<file path="src/rtl/sram_port_arbiter.sv">
// ============================================================================
// sram_port_arbiter: zero-fills a single-port SRAM after reset, then shares its
// port between two valid/ready requesters with round-robin arbitration.
// Revision: 1.0
// ============================================================================
`default_nettype none

module sram_port_arbiter #(
  parameter int unsigned ADDR_W         = 7,
  parameter int unsigned DATA_W         = 32,
  parameter bit          CLEAR_ON_RESET = 1'b1
) (
  input  logic              clock,
  input  logic              reset,
  input  logic              io_req0_valid,
  output logic              io_req0_ready,
  input  logic              io_req0_we,
  input  logic [ADDR_W-1:0] io_req0_addr,
  input  logic [DATA_W-1:0] io_req0_wdata,
  input  logic              io_req1_valid,
  output logic              io_req1_ready,
  input  logic              io_req1_we,
  input  logic [ADDR_W-1:0] io_req1_addr,
  input  logic [DATA_W-1:0] io_req1_wdata,
  output logic              io_rsp0_valid,
  output logic [DATA_W-1:0] io_rsp0_rdata,
  output logic              io_rsp1_valid,
  output logic [DATA_W-1:0] io_rsp1_rdata,
  output logic              io_init_done,
  output logic              io_sram_clk0,
  output logic              io_sram_csb0,
  output logic              io_sram_web0,
  output logic [ADDR_W-1:0] io_sram_addr0,
  output logic [DATA_W-1:0] io_sram_din0,
  input  logic [DATA_W-1:0] io_sram_dout0
);

  typedef enum logic [0:0] {ST_INIT = 1'b0, ST_RUN = 1'b1} state_e;

  localparam logic [ADDR_W-1:0] c_LAST_ADDR = '1;

  state_e              state_q, state_d;
  logic [ADDR_W-1:0]   cnt_q, cnt_d;
  logic                ptr_q, ptr_d;
  logic                csb_q, csb_d;
  logic                web_q, web_d;
  logic [ADDR_W-1:0]   addr_q, addr_d;
  logic [DATA_W-1:0]   din_q, din_d;
  logic                s1_vld_q, s1_vld_d, s1_id_q;
  logic                s2_vld_q, s2_id_q;

  logic                w_gnt0, w_gnt1, w_accept, w_sel_we;
  logic [ADDR_W-1:0]   w_sel_addr;
  logic [DATA_W-1:0]   w_sel_wdata;

  always_comb begin
    w_gnt0 = 1'b0;
    w_gnt1 = 1'b0;
    if (state_q == ST_RUN) begin
      // Pointer breaks the tie only when both requesters are valid.
      if (io_req0_valid && (!io_req1_valid || !ptr_q)) begin
        w_gnt0 = 1'b1;
      end else if (io_req1_valid) begin
        w_gnt1 = 1'b1;
      end
    end
    w_accept    = w_gnt0 | w_gnt1;
    w_sel_we    = w_gnt1 ? io_req1_we    : io_req0_we;
    w_sel_addr  = w_gnt1 ? io_req1_addr  : io_req0_addr;
    w_sel_wdata = w_gnt1 ? io_req1_wdata : io_req0_wdata;
  end

  always_comb begin
    state_d  = state_q;
    cnt_d    = cnt_q;
    ptr_d    = ptr_q;
    csb_d    = 1'b1;
    web_d    = 1'b1;
    addr_d   = addr_q;
    din_d    = din_q;
    s1_vld_d = 1'b0;
    case (state_q)
      ST_INIT: begin
        csb_d  = 1'b0;
        web_d  = 1'b0;
        addr_d = cnt_q;
        din_d  = '0;
        cnt_d  = cnt_q + 1'b1;
        if (cnt_q == c_LAST_ADDR) begin
          state_d = ST_RUN;
        end
      end
      ST_RUN: begin
        if (w_accept) begin
          csb_d    = 1'b0;
          web_d    = ~w_sel_we;
          addr_d   = w_sel_addr;
          din_d    = w_sel_wdata;
          ptr_d    = ~w_gnt1;
          s1_vld_d = ~w_sel_we;
        end
      end
      default: state_d = ST_INIT;
    endcase
  end

  always_ff @(posedge clock) begin
    if (reset) begin
      state_q  <= CLEAR_ON_RESET ? ST_INIT : ST_RUN;
      cnt_q    <= '0;
      ptr_q    <= 1'b0;
      csb_q    <= 1'b1;
      web_q    <= 1'b1;
      addr_q   <= '0;
      din_q    <= '0;
      s1_vld_q <= 1'b0;
      s1_id_q  <= 1'b0;
      s2_vld_q <= 1'b0;
      s2_id_q  <= 1'b0;
    end else begin
      state_q  <= state_d;
      cnt_q    <= cnt_d;
      ptr_q    <= ptr_d;
      csb_q    <= csb_d;
      web_q    <= web_d;
      addr_q   <= addr_d;
      din_q    <= din_d;
      s1_vld_q <= s1_vld_d;
      s1_id_q  <= w_gnt1;
      s2_vld_q <= s1_vld_q;
      s2_id_q  <= s1_id_q;
    end
  end

  assign io_req0_ready = w_gnt0;
  assign io_req1_ready = w_gnt1;
  assign io_init_done  = (state_q == ST_RUN);

  // Stage 2 lines up with the cycle the macro drives the addressed word.
  assign io_rsp0_valid = s2_vld_q & ~s2_id_q;
  assign io_rsp1_valid = s2_vld_q &  s2_id_q;
  assign io_rsp0_rdata = io_rsp0_valid ? io_sram_dout0 : '0;
  assign io_rsp1_rdata = io_rsp1_valid ? io_sram_dout0 : '0;

  assign io_sram_clk0  = clock;
  assign io_sram_csb0  = csb_q;
  assign io_sram_web0  = web_q;
  assign io_sram_addr0 = addr_q;
  assign io_sram_din0  = din_q;

endmodule

`default_nettype wire

</file>
<file path="config.mk">
export PLATFORM = asap7
export DESIGN_NAME = sram_port_arbiter
export DESIGN_NICKNAME = d
export VERILOG_FILES = /design/src/rtl/sram_port_arbiter.sv
export SDC_FILE = /design/constraint.sdc
export NUM_CORES = 1
export LEC_CHECK = 0
export BUFFER_PORTS_ARGS = -buffer_cell BUFx2_ASAP7_75t_R
export CAP_MARGIN = 10
export CORE_MARGIN = 0.75
export CORE_UTILIZATION = 48
export CORNER = BC
export CTS_CLUSTER_SIZE = 16
export DETAILED_ROUTE_END_ITERATION = 6
export PLACE_DENSITY = 0.92
export SLEW_MARGIN = 20
export SYNTH_ARGS = -nofsm -noshare
export SYNTH_HDL_FRONTEND = slang
export SYNTH_SLANG_ARGS = --single-unit
export TNS_END_PERCENT = 50
</file>
<file path="constraint.sdc">
# times in ps, capacitances in fF
create_clock -name clock -period 290 [get_ports clock]
set_clock_uncertainty 15 [all_clocks]
set_input_delay 14.5 -clock clock [delete_from_list [all_inputs] [get_ports clock]]
set_output_delay 14.5 -clock clock [all_outputs]
set_load 0.5 [all_outputs]
</file>
==> impl_metrics.env, run 1 <==
export IMPL_synthCells=404
export IMPL_status="completed"
export IMPL_path_cells="BUFx2 > BUFx2 > BUFx2"
export IMPL_core_sq_um=97.10
export IMPL_crit_slowest_cell="BUFx2"
export IMPL_dpl_worst_slack_ps=76.88
export IMPL_synthArstFlopShare=0
export IMPL_grt_max_degree=47
export IMPL_io_pins=227
export IMPL_p_leak_nw=49.76
export IMPL_wl_m3_um=699
export IMPL_die_x_um=11.52
export IMPL_avgSynthCellArea_sq_um=0.1192
export IMPL_cts_buffers=5
export IMPL_cp_common_cell="BUFx2"
export IMPL_slew_viol_final=0
export IMPL_tritoncts="built"
export IMPL_p_per_area_mw_per_mm2=7479
export IMPL_clk_pin_slew_ps=35
export IMPL_hold_viol=0
export IMPL_layout_setup_ws_ps=52.42
export IMPL_vias=5099
export IMPL_max_clock_path_buffers=2
export IMPL_multi_input_area_sq_um=25.92
export IMPL_dr_pass1_iters=4
export IMPL_place_area_sq_um=63.16
export IMPL_die_h_um=11.52
export IMPL_tns_ps=0
export IMPL_cp_slowest_stage_delay_ps=27
export IMPL_setup_viol=0
export IMPL_post_cts_resized=0
export IMPL_grt_usage=0.1277
export IMPL_via_per_inst=6.596
export IMPL_synthFlopType="DFFHQNx1"
export IMPL_ys_ff_latch=54
export IMPL_route_detailed_drc=0
export IMPL_htree_levels=2
export IMPL_syn_nets=520
export IMPL_rsz0062_at_grt="false"
export IMPL_clockRootBuffer="BUFx2"
export IMPL_dieArea_sq_um=132.6
export IMPL_postLayoutCellArea_sq_um=70.83
export IMPL_criticalPathCategory="clk2out"
export IMPL_clock_latency_ps=43
export IMPL_synth_top_area_frac=0.3269
export IMPL_wirelength_um=1457
export IMPL_slew_headroom=0.5351
export IMPL_nFillCells=465
export IMPL_grt_pass1_vias=4988
export IMPL_hold_path_class="in2reg"
export IMPL_cp_max_fo=15
export IMPL_avgRoutedWirePerCell_um=1.885
export IMPL_m2_length_um=489
export IMPL_cp_start_kind="clock port"
export IMPL_yosys_top_cells_area="DFFHQNx1, OA21x2, OA211x2"
export IMPL_drt_antenna_violating_nets=0
export IMPL_cp_required_ps=261
export IMPL_antenna_cells=0
export IMPL_synth_cell_types=31
export IMPL_final_nets=816
export IMPL_ir_drop_v=0.003302
export IMPL_gp_congestion=0.5916
export IMPL_cp_end_kind="output port"
export IMPL_initial_core_util=0.4961
export IMPL_seq_area_sq_um=15.75
export IMPL_synth_largest_area_cell="DFFHQNx1"
export IMPL_portBuffers=226
export IMPL_syn_to_final_growth_pct=47.03
export IMPL_drive_gt1_frac=0.7047
export IMPL_tightestPinTransition_ps=148.8
export IMPL_fin_util=0.7294
export IMPL_synth_seq_area_share=0.3269
export IMPL_synth_area_sq_um=48.17
export IMPL_drv_cap=0
export IMPL_dp_hpwl_um=992.7
export IMPL_wl_m4_um=183
export IMPL_grt_ovfl_total=0
export IMPL_yosysWarnings=1
export IMPL_yosysMostFrequentCell="OA21x2"
export IMPL_arrival_ps=208
export IMPL_synth_commonest_cells="OA21x2, DFFHQNx1, INVx1"
export IMPL_grt_pass1_wl_um=2270
export IMPL_num_rows=36
export IMPL_first_iter_violations=87
path summary, 6_finish.rpt:
kind	startpoint	end	slack [ps]	depth (start not counted)
min	io_req0_wdata[15]	io_sram_din0[15]	2	4
min reg2reg	s1_vld_q	s2_vld_q	20	1
max	clock	io_sram_clk0	52	3
max reg2reg	ptr_q	io_sram_din0[16]	70	5
critical path, delay by kind of cell:
| family | cells | cell delay (ps) |
|---|---|---|
| buf+inv | 3 | 61 |
state kept, by name (all words and copies together), names as in the netlist:
register / count
cnt_q: 7
io_init_done: 1
io_sram_addr0: 7
io_sram_csb0: 1
io_sram_din0: 32
io_sram_web0: 1
ptr_q: 1
s1_id_q: 1
s1_vld_q: 1
s2_id_q: 1
s2_vld_q: 1
cells in the final DEF (no fill, tap or decap), types with 8 or more instances in the layout:
master,instances
BUFx2,328
OA21x2,69
DFFHQNx1,54
INVx1,46
AND3x1,40
AND2x2,37
OA211x2,37
AO21x1,33
NAND2x1,10
BUFx3,8
cell families (layout without fill, tap and decap cells):
family / after synthesis / after routing / share of synthesized area
buffers and inverters: 90 / 387 / 0.1350
DFF: 54 / 54 / 0.3269
xor gates and xnor gates: 1 / 1 / 0.003329
AOI/OAI and AO/OA: 154 / 154 / 0.3402
and+or+nand+nor: 105 / 105 / 0.1946
final cells by class:
class,count,area share
clock buffer,9,0.01050
inverter,49,0.03129
multi-input combinational,260,0.3660
sequential,54,0.2223
tap,72,0.02964
timing repair buffer,329,0.3403
repair_timing:
| action | in CTS | in global routing |
|---|---|---|
| hold buffers | 95 | 1 |
| endpoints found under the hold margin | 46 | 1 |
| setup buffers | 0 | 0 |
metal layers:
metal  vias up  GRT usage  share of wire
M6           0          0              0
M4         105    0.04396           0.13
M3         448     0.2651           0.48
M7           -          0              0
M2        2563     0.2626           0.34
M5           0    0.04992          0.058
M1        1983          -              -
per-stage QoR:
step           std cells  power [W]  hold slack, ps
2_1_floorplan        404  0.0003348           2.263
3_3_place_gp         669  0.0003752           9.277
3_5_place_dp         669  0.0003757           9.277
4_1_cts              772  0.0005268          0.9656
5_1_grt              773  0.0005412          0.1610
6_report             773  0.0005297           1.756
report_power, final:
group	leakage, nW	internal, W	total [W]	switching [W]
registers	8.86	0.000282	0.000284	0.00000256
clock network	0.478	0.0000490	0.000141	0.0000918
logic	40.4	0.0000655	0.000105	0.0000393
Note: power is estimated with default switching activity, not from simulation.
==> run 2: changes to the inputs <==
- CORE_UTILIZATION: 48 -> 46
- PLACE_DENSITY: 0.92 -> 0.89
- clock period: 290 -> 230 ps (I/O delays scaled with it)
==> run 2 against run 1 <==
  * Utilization down 0.56 points
  * Combinational power up 30%
  * Register-to-register slack got worse by 45 ps
  * First-iteration DRC count up 20%
  * Clock-buffer cell count decreased by 1
  * Via count grew 5.0%
  * Sequential power up 26%
  * Critical path depth is 1 higher
  * Design area is 4.2% higher
==> impl_metrics.env, run 2 (same netlist as run 1, synthesis figures left out) <==
export IMPL_status="completed"
export IMPL_syn_to_final_growth_pct=53.21
export IMPL_cp_max_fo=23
export IMPL_setup_viol=0
export IMPL_htree_levels=2
export IMPL_hold_path_class="in2reg"
export IMPL_largest_reg_flops=32
export IMPL_grt_pass1_wl_um=2407
export IMPL_p_per_area_mw_per_mm2=8929
export IMPL_wl_m3_um=769
export IMPL_timing_hold_ws_ps=1.925
export IMPL_hold_viol=0
export IMPL_reg2regPathDepth=5
export IMPL_grt_ovfl_total=0
export IMPL_die_x_um=11.73
export IMPL_r2r_start="io_init_done"
export IMPL_grt_usage=0.1346
export IMPL_reg2reg_setup_slack_ps=25
export IMPL_slew_viol_final=0
export IMPL_dp_hpwl_um=1040
export IMPL_layout_setup_ws_ps=11.66
export IMPL_antenna_cells=0
export IMPL_cp_end_kind="output port"
export IMPL_tightestPinTransition_ps=74.11
export IMPL_final_nets=853
export IMPL_wl_m4_um=241
export IMPL_r2r_end="io_sram_addr0[1]"
export IMPL_hold_depth=4
export IMPL_dr_pass1_iters=4
export IMPL_num_rows=37
export IMPL_postLayoutCellArea_sq_um=73.80
export IMPL_min_period_ps=218.3
export IMPL_vias=5353
export IMPL_nFillCells=432
export IMPL_most_common_layout_cells="BUFx2, OA21x2, DFFHQNx1"
export IMPL_seq_area_sq_um=15.75
export IMPL_tns_ps=0
export IMPL_dieArea_sq_um=137.7
export IMPL_gp_congestion=0.5458
export IMPL_route_detailed_drc=0
export IMPL_cp_slowest_stage_delay_ps=53
export IMPL_clockRootBuffer="BUFx2"
export IMPL_drive_gt1_frac=0.7209
export IMPL_core_sq_um=102.0
export IMPL_ir_drop_v=0.004067
export IMPL_grt_max_degree=35
export IMPL_slew_headroom=0.7684
export IMPL_criticalPathCategory="reg2out"
export IMPL_dpl_worst_slack_ps=31.78
export IMPL_crit_slowest_cell="DFFHQNx1"
export IMPL_portBuffers=226
export IMPL_multi_input_area_sq_um=25.98
export IMPL_grt_pass1_vias=5285
export IMPL_die_h_um=11.73
export IMPL_drv_cap=0
export IMPL_layout_commonest_cell="BUFx2"
export IMPL_tritoncts="built"
export IMPL_hold_path_endpoint="io_sram_din0[0]"
export IMPL_clock_latency_ps=42
export IMPL_max_clock_path_buffers=2
export IMPL_first_iter_violations=104
export IMPL_fmax_mhz=4580
export IMPL_wirelength_um=1562
export IMPL_avgRoutedWirePerCell_um=1.924
export IMPL_cp_required_ps=204
export IMPL_clk_pin_slew_ps=35
export IMPL_m2_length_um=460
export IMPL_p_leak_nw=52.54
export IMPL_arrival_ps=192
export IMPL_initial_core_util=0.4725
export IMPL_via_per_inst=6.592
export IMPL_rsz0062_at_grt="false"
export IMPL_place_area_sq_um=63.83
export IMPL_io_pins=227
export IMPL_path_cells="INVx4 > AND3x1 > BUFx3 > BUFx2"
export IMPL_period_share=0.9493
export IMPL_cp_start_kind="register"
export IMPL_drt_antenna_violating_nets=0
export IMPL_power_w=0.0006590
export IMPL_hp_start="io_req0_wdata[0]"
export IMPL_cts_buffers=5
==> run 2: cell count changes in the layout (fill, tap and decap cells not counted) <==
cell / previous run / this run
BUFx2: 328 / 361
BUFx6f: 0 / 3
BUFx3: 8 / 10
BUFx4f: 2 / 0
INVx3: 0 / 1
NOR2x1: 4 / 3
NOR2x2: 0 / 1
==> run 2: cell type report <==
type                            instances  share of cell area
Timing Repair Buffer                  366              0.3665
Multi-Input combinational cell        260              0.3520
Sequential cell                        54              0.2134
Inverter                               49             0.03003
Tap cell                               74             0.02924
Clock buffer                            8            0.007902
Clock inverter                          1           0.0009878
==> run 2: what timing repair did <==
action / 4_1_cts / 5_1_grt
endpoints found under the hold margin: 47 / 8
resized for setup: 0 / 1
setup endpoints to repair: 0 / 32
setup buffers: 0 / 0
hold buffers: 120 / 8
==> run 2: worst max-delay path by stage <==
stage	startpoint	to	slack (ps)	cells after the start
floorplan	io_init_done	cnt_q[3]	53	6
global placement	io_init_done	io_sram_din0[24]	34	4
detailed placement	io_init_done	io_sram_din0[21]	32	4
CTS	s2_id_q	io_rsp1_rdata[15]	3	3
global route	io_init_done	io_req1_ready	5	4
finish	io_init_done	io_req1_ready	12	4
==> run 2: power by group <==
part / total (W) / internal, W / switching, W
logic: 0.000136 / 0.0000855 / 0.0000508
registers: 0.000358 / 0.000355 / 0.00000327
clock network: 0.000164 / 0.0000490 / 0.000115
total: 0.000659 / 0.000489 / 0.000170
==> run 2: metal layers <==
metal | track usage | part of all wire
M7 | 0 | 0
M4 | 0.05324 | 0.15
M3 | 0.2998 | 0.49
M6 | 0 | 0
M2 | 0.2472 | 0.29
M5 | 0.05186 | 0.058
==> run 2: worst max-delay path: cells and delay by family (launching register included) <==
family	cells	cell delay (ps)
DFF	1	53
buffers and inverters	3	68
and+or+nand+nor	1	25
==> run 2: stage by stage <==
| step | cells | utilization |
|---|---|---|
| finish | 812 | 0.7239 |
| global route | 812 | 0.7239 |
| CTS | 804 | 0.7176 |
| detailed placement | 676 | 0.6261 |
| global placement | 676 | 0.6261 |
| floorplan | 404 | - |
==> run 3: changes to the inputs <==
- CORE_ASPECT_RATIO: not set -> 1.75
- RECOVER_POWER: not set -> 25
==> run 3 against run 2 <==
  * Die area increased by 0.87%
  * Maximum frequency shrank 2.4%
  * Largest cell class unchanged
  * Setup slack lost 5.3 ps
  * Critical path depth unchanged
  * Global-route usage up 0.49 points
  * Sequential cell count unchanged
  * Power is 8.8% higher
  * First-iteration DRC count did not move
==> impl_metrics.env, run 3 (same netlist as run 1, synthesis figures left out) <==
export IMPL_grt_pass1_vias=5379
export IMPL_cts_buffers=5
export IMPL_power_w=0.0007173
export IMPL_vias=5395
export IMPL_crit_slowest_cell="DFFHQNx1"
export IMPL_r2r_end="io_sram_addr0[4]"
export IMPL_io_pins=227
export IMPL_htree_levels=2
export IMPL_wirelength_um=1623
export IMPL_arrival_ps=197
export IMPL_tns_ps=0
export IMPL_clock_latency_ps=44
export IMPL_p_leak_nw=53.08
export IMPL_path_depth=4
export IMPL_cp_required_ps=204
export IMPL_period_share=0.9723
export IMPL_rsz0062_at_grt="false"
export IMPL_tritoncts="built"
export IMPL_cp_startpoint="io_init_done"
export IMPL_dr_pass1_iters=4
export IMPL_m3_usage=0.3208
export IMPL_route_detailed_drc=0
export IMPL_dieArea_sq_um=138.9
export IMPL_grt_max_degree=35
export IMPL_drive_gt1_frac=0.7237
export IMPL_clk_pin_slew_ps=22
export IMPL_first_iter_violations=104
export IMPL_criticalPathCategory="reg2out"
export IMPL_critical_path_top_delay_family="buffers and inverters"
export IMPL_drt_antenna_violating_nets=0
export IMPL_initial_core_util=0.4715
export IMPL_grt_pass1_wl_um=2531
export IMPL_drv_cap=0
export IMPL_grt_usage=0.1395
export IMPL_die_h_um=15.04
export IMPL_num_rows=49
export IMPL_slew_viol_final=0
export IMPL_path_cells="INVx4 > AND3x1 > BUFx4f > BUFx2"
export IMPL_crit_end="io_req1_ready"
export IMPL_top_usage_layer="M3"
export IMPL_max_clock_path_buffers=2
export IMPL_portBuffers=226
export IMPL_dp_hpwl_um=1090
export IMPL_grt_util_m2=0.2493
export IMPL_clockRootBuffer="BUFx4"
export IMPL_avgRoutedWirePerCell_um=1.932
export IMPL_ir_drop_v=0.004062
export IMPL_setup_viol=0
export IMPL_largest_reg_flops=32
export IMPL_tightestPinTransition_ps=77.14
export IMPL_reg2regPathDepth=6
export IMPL_nFillCells=514
export IMPL_cp_max_fo=24
export IMPL_core_sq_um=102.2
export IMPL_cp_slowest_stage_delay_ps=48
export IMPL_gp_congestion=0.5392
export IMPL_p_per_area_mw_per_mm2=9547
export IMPL_most_common_layout_cells="BUFx2, OA21x2, DFFHQNx1"
export IMPL_r2r_start="io_init_done"
export IMPL_status="completed"
export IMPL_min_period_ps=223.6
export IMPL_layout_commonest_cell="BUFx2"
export IMPL_syn_to_final_growth_pct=55.96
export IMPL_fmax_mhz=4472
export IMPL_via_per_inst=6.423
export IMPL_hold_path_class="in2reg"
export IMPL_hold_viol=0
export IMPL_final_nets=857
export IMPL_grt_ovfl_total=0
export IMPL_slew_headroom=0.7590
export IMPL_antenna_cells=0
export IMPL_die_x_um=9.235
export IMPL_cts_setup_buffers=0
export IMPL_reg2reg_setup_slack_ps=20
export IMPL_cp_end_kind="output port"
export IMPL_worst_path_buf_inv=3
export IMPL_cp_start_kind="register"
export IMPL_use_m4=0.04718
[run 3: changes by cell type in the layout (fill, tap and decap cells not counted), sizes merged]
cell	previous run	this run
BUF	374	378
[run 3: power by group]
group / switching [W] / total, W / internal (W) / leakage [nW]
Sequential: 0.00000335 / 0.000357 / 0.000354 / 8.86
Combinational: 0.0000521 / 0.000138 / 0.0000860 / 43.4
Clock: 0.000121 / 0.000222 / 0.000100 / 0.788
Total: 0.000177 / 0.000717 / 0.000540 / 53.1
[run 3: worst min-delay path by stage]
stage | startpoint | endpoint | slack [ps] | depth (start not counted)
2_1_floorplan | io_req1_addr[4] | io_sram_addr0[4] | -0.7 | 2
3_3_place_gp | clock | io_sram_clk0 | 6 | 1
3_5_place_dp | clock | io_sram_clk0 | 6 | 1
4_1_cts | io_req0_wdata[17] | io_sram_din0[17] | 0.02 | 4
5_1_grt | io_req1_addr[1] | io_sram_addr0[1] | 0.3 | 4
6_report | io_req0_wdata[29] | io_sram_din0[29] | 2 | 4
[run 3: cell type report]
| cell class | instances | area [sq um] | area share |
|---|---|---|---|
| Clock inverter | 1 | 0.07290 | 0.0009703 |
| Multi-Input combinational cell | 260 | 25.98 | 0.3458 |
| Clock buffer | 8 | 0.9331 | 0.01242 |
| Inverter | 49 | 2.231 | 0.02969 |
| Sequential cell | 54 | 15.75 | 0.2096 |
| Timing Repair Buffer | 370 | 27.31 | 0.3635 |
| Tap cell | 98 | 2.858 | 0.03804 |
[run 3: worst reg2reg max path: cells and delay by family (launching register included)]
| kind | cells | stage delay (ps) |
|---|---|---|
| flip-flops | 1 | 48 |
| buffers and inverters | 3 | 71 |
| AO/OA/AOI/OAI | 2 | 40 |
| AND/OR/NAND/NOR | 1 | 29 |
[run 3: metrics by stage]
stage	setup slack [ps]	util	area [sq um]	hold WS [ps]	cells
floorplan	52.87	-	48.17	-0.7368	404
finish	6.377	0.7354	75.13	1.849	840
global placement	39.39	0.6311	64.47	6.277	700
CTS	3.369	0.7308	74.66	0.01684	835
detailed placement	37.84	0.6311	64.47	6.277	700
global route	2.906	0.7354	75.13	0.2954	840
[run 3: metal layers]
metal	up-vias	wire (um)
M1	2065	-
M2	2725	472
M3	495	867
M4	110	196
M5	0	87
M6	0	0
M7	-	0
[run 3: timing repair]
| action | CTS | global route |
|---|---|---|
| gates resized for setup | 0 | 3 |
| hold buffers | 127 | 5 |
| endpoints found under the setup margin | 0 | 33 |
| endpoints found under the hold margin | 46 | 5 |
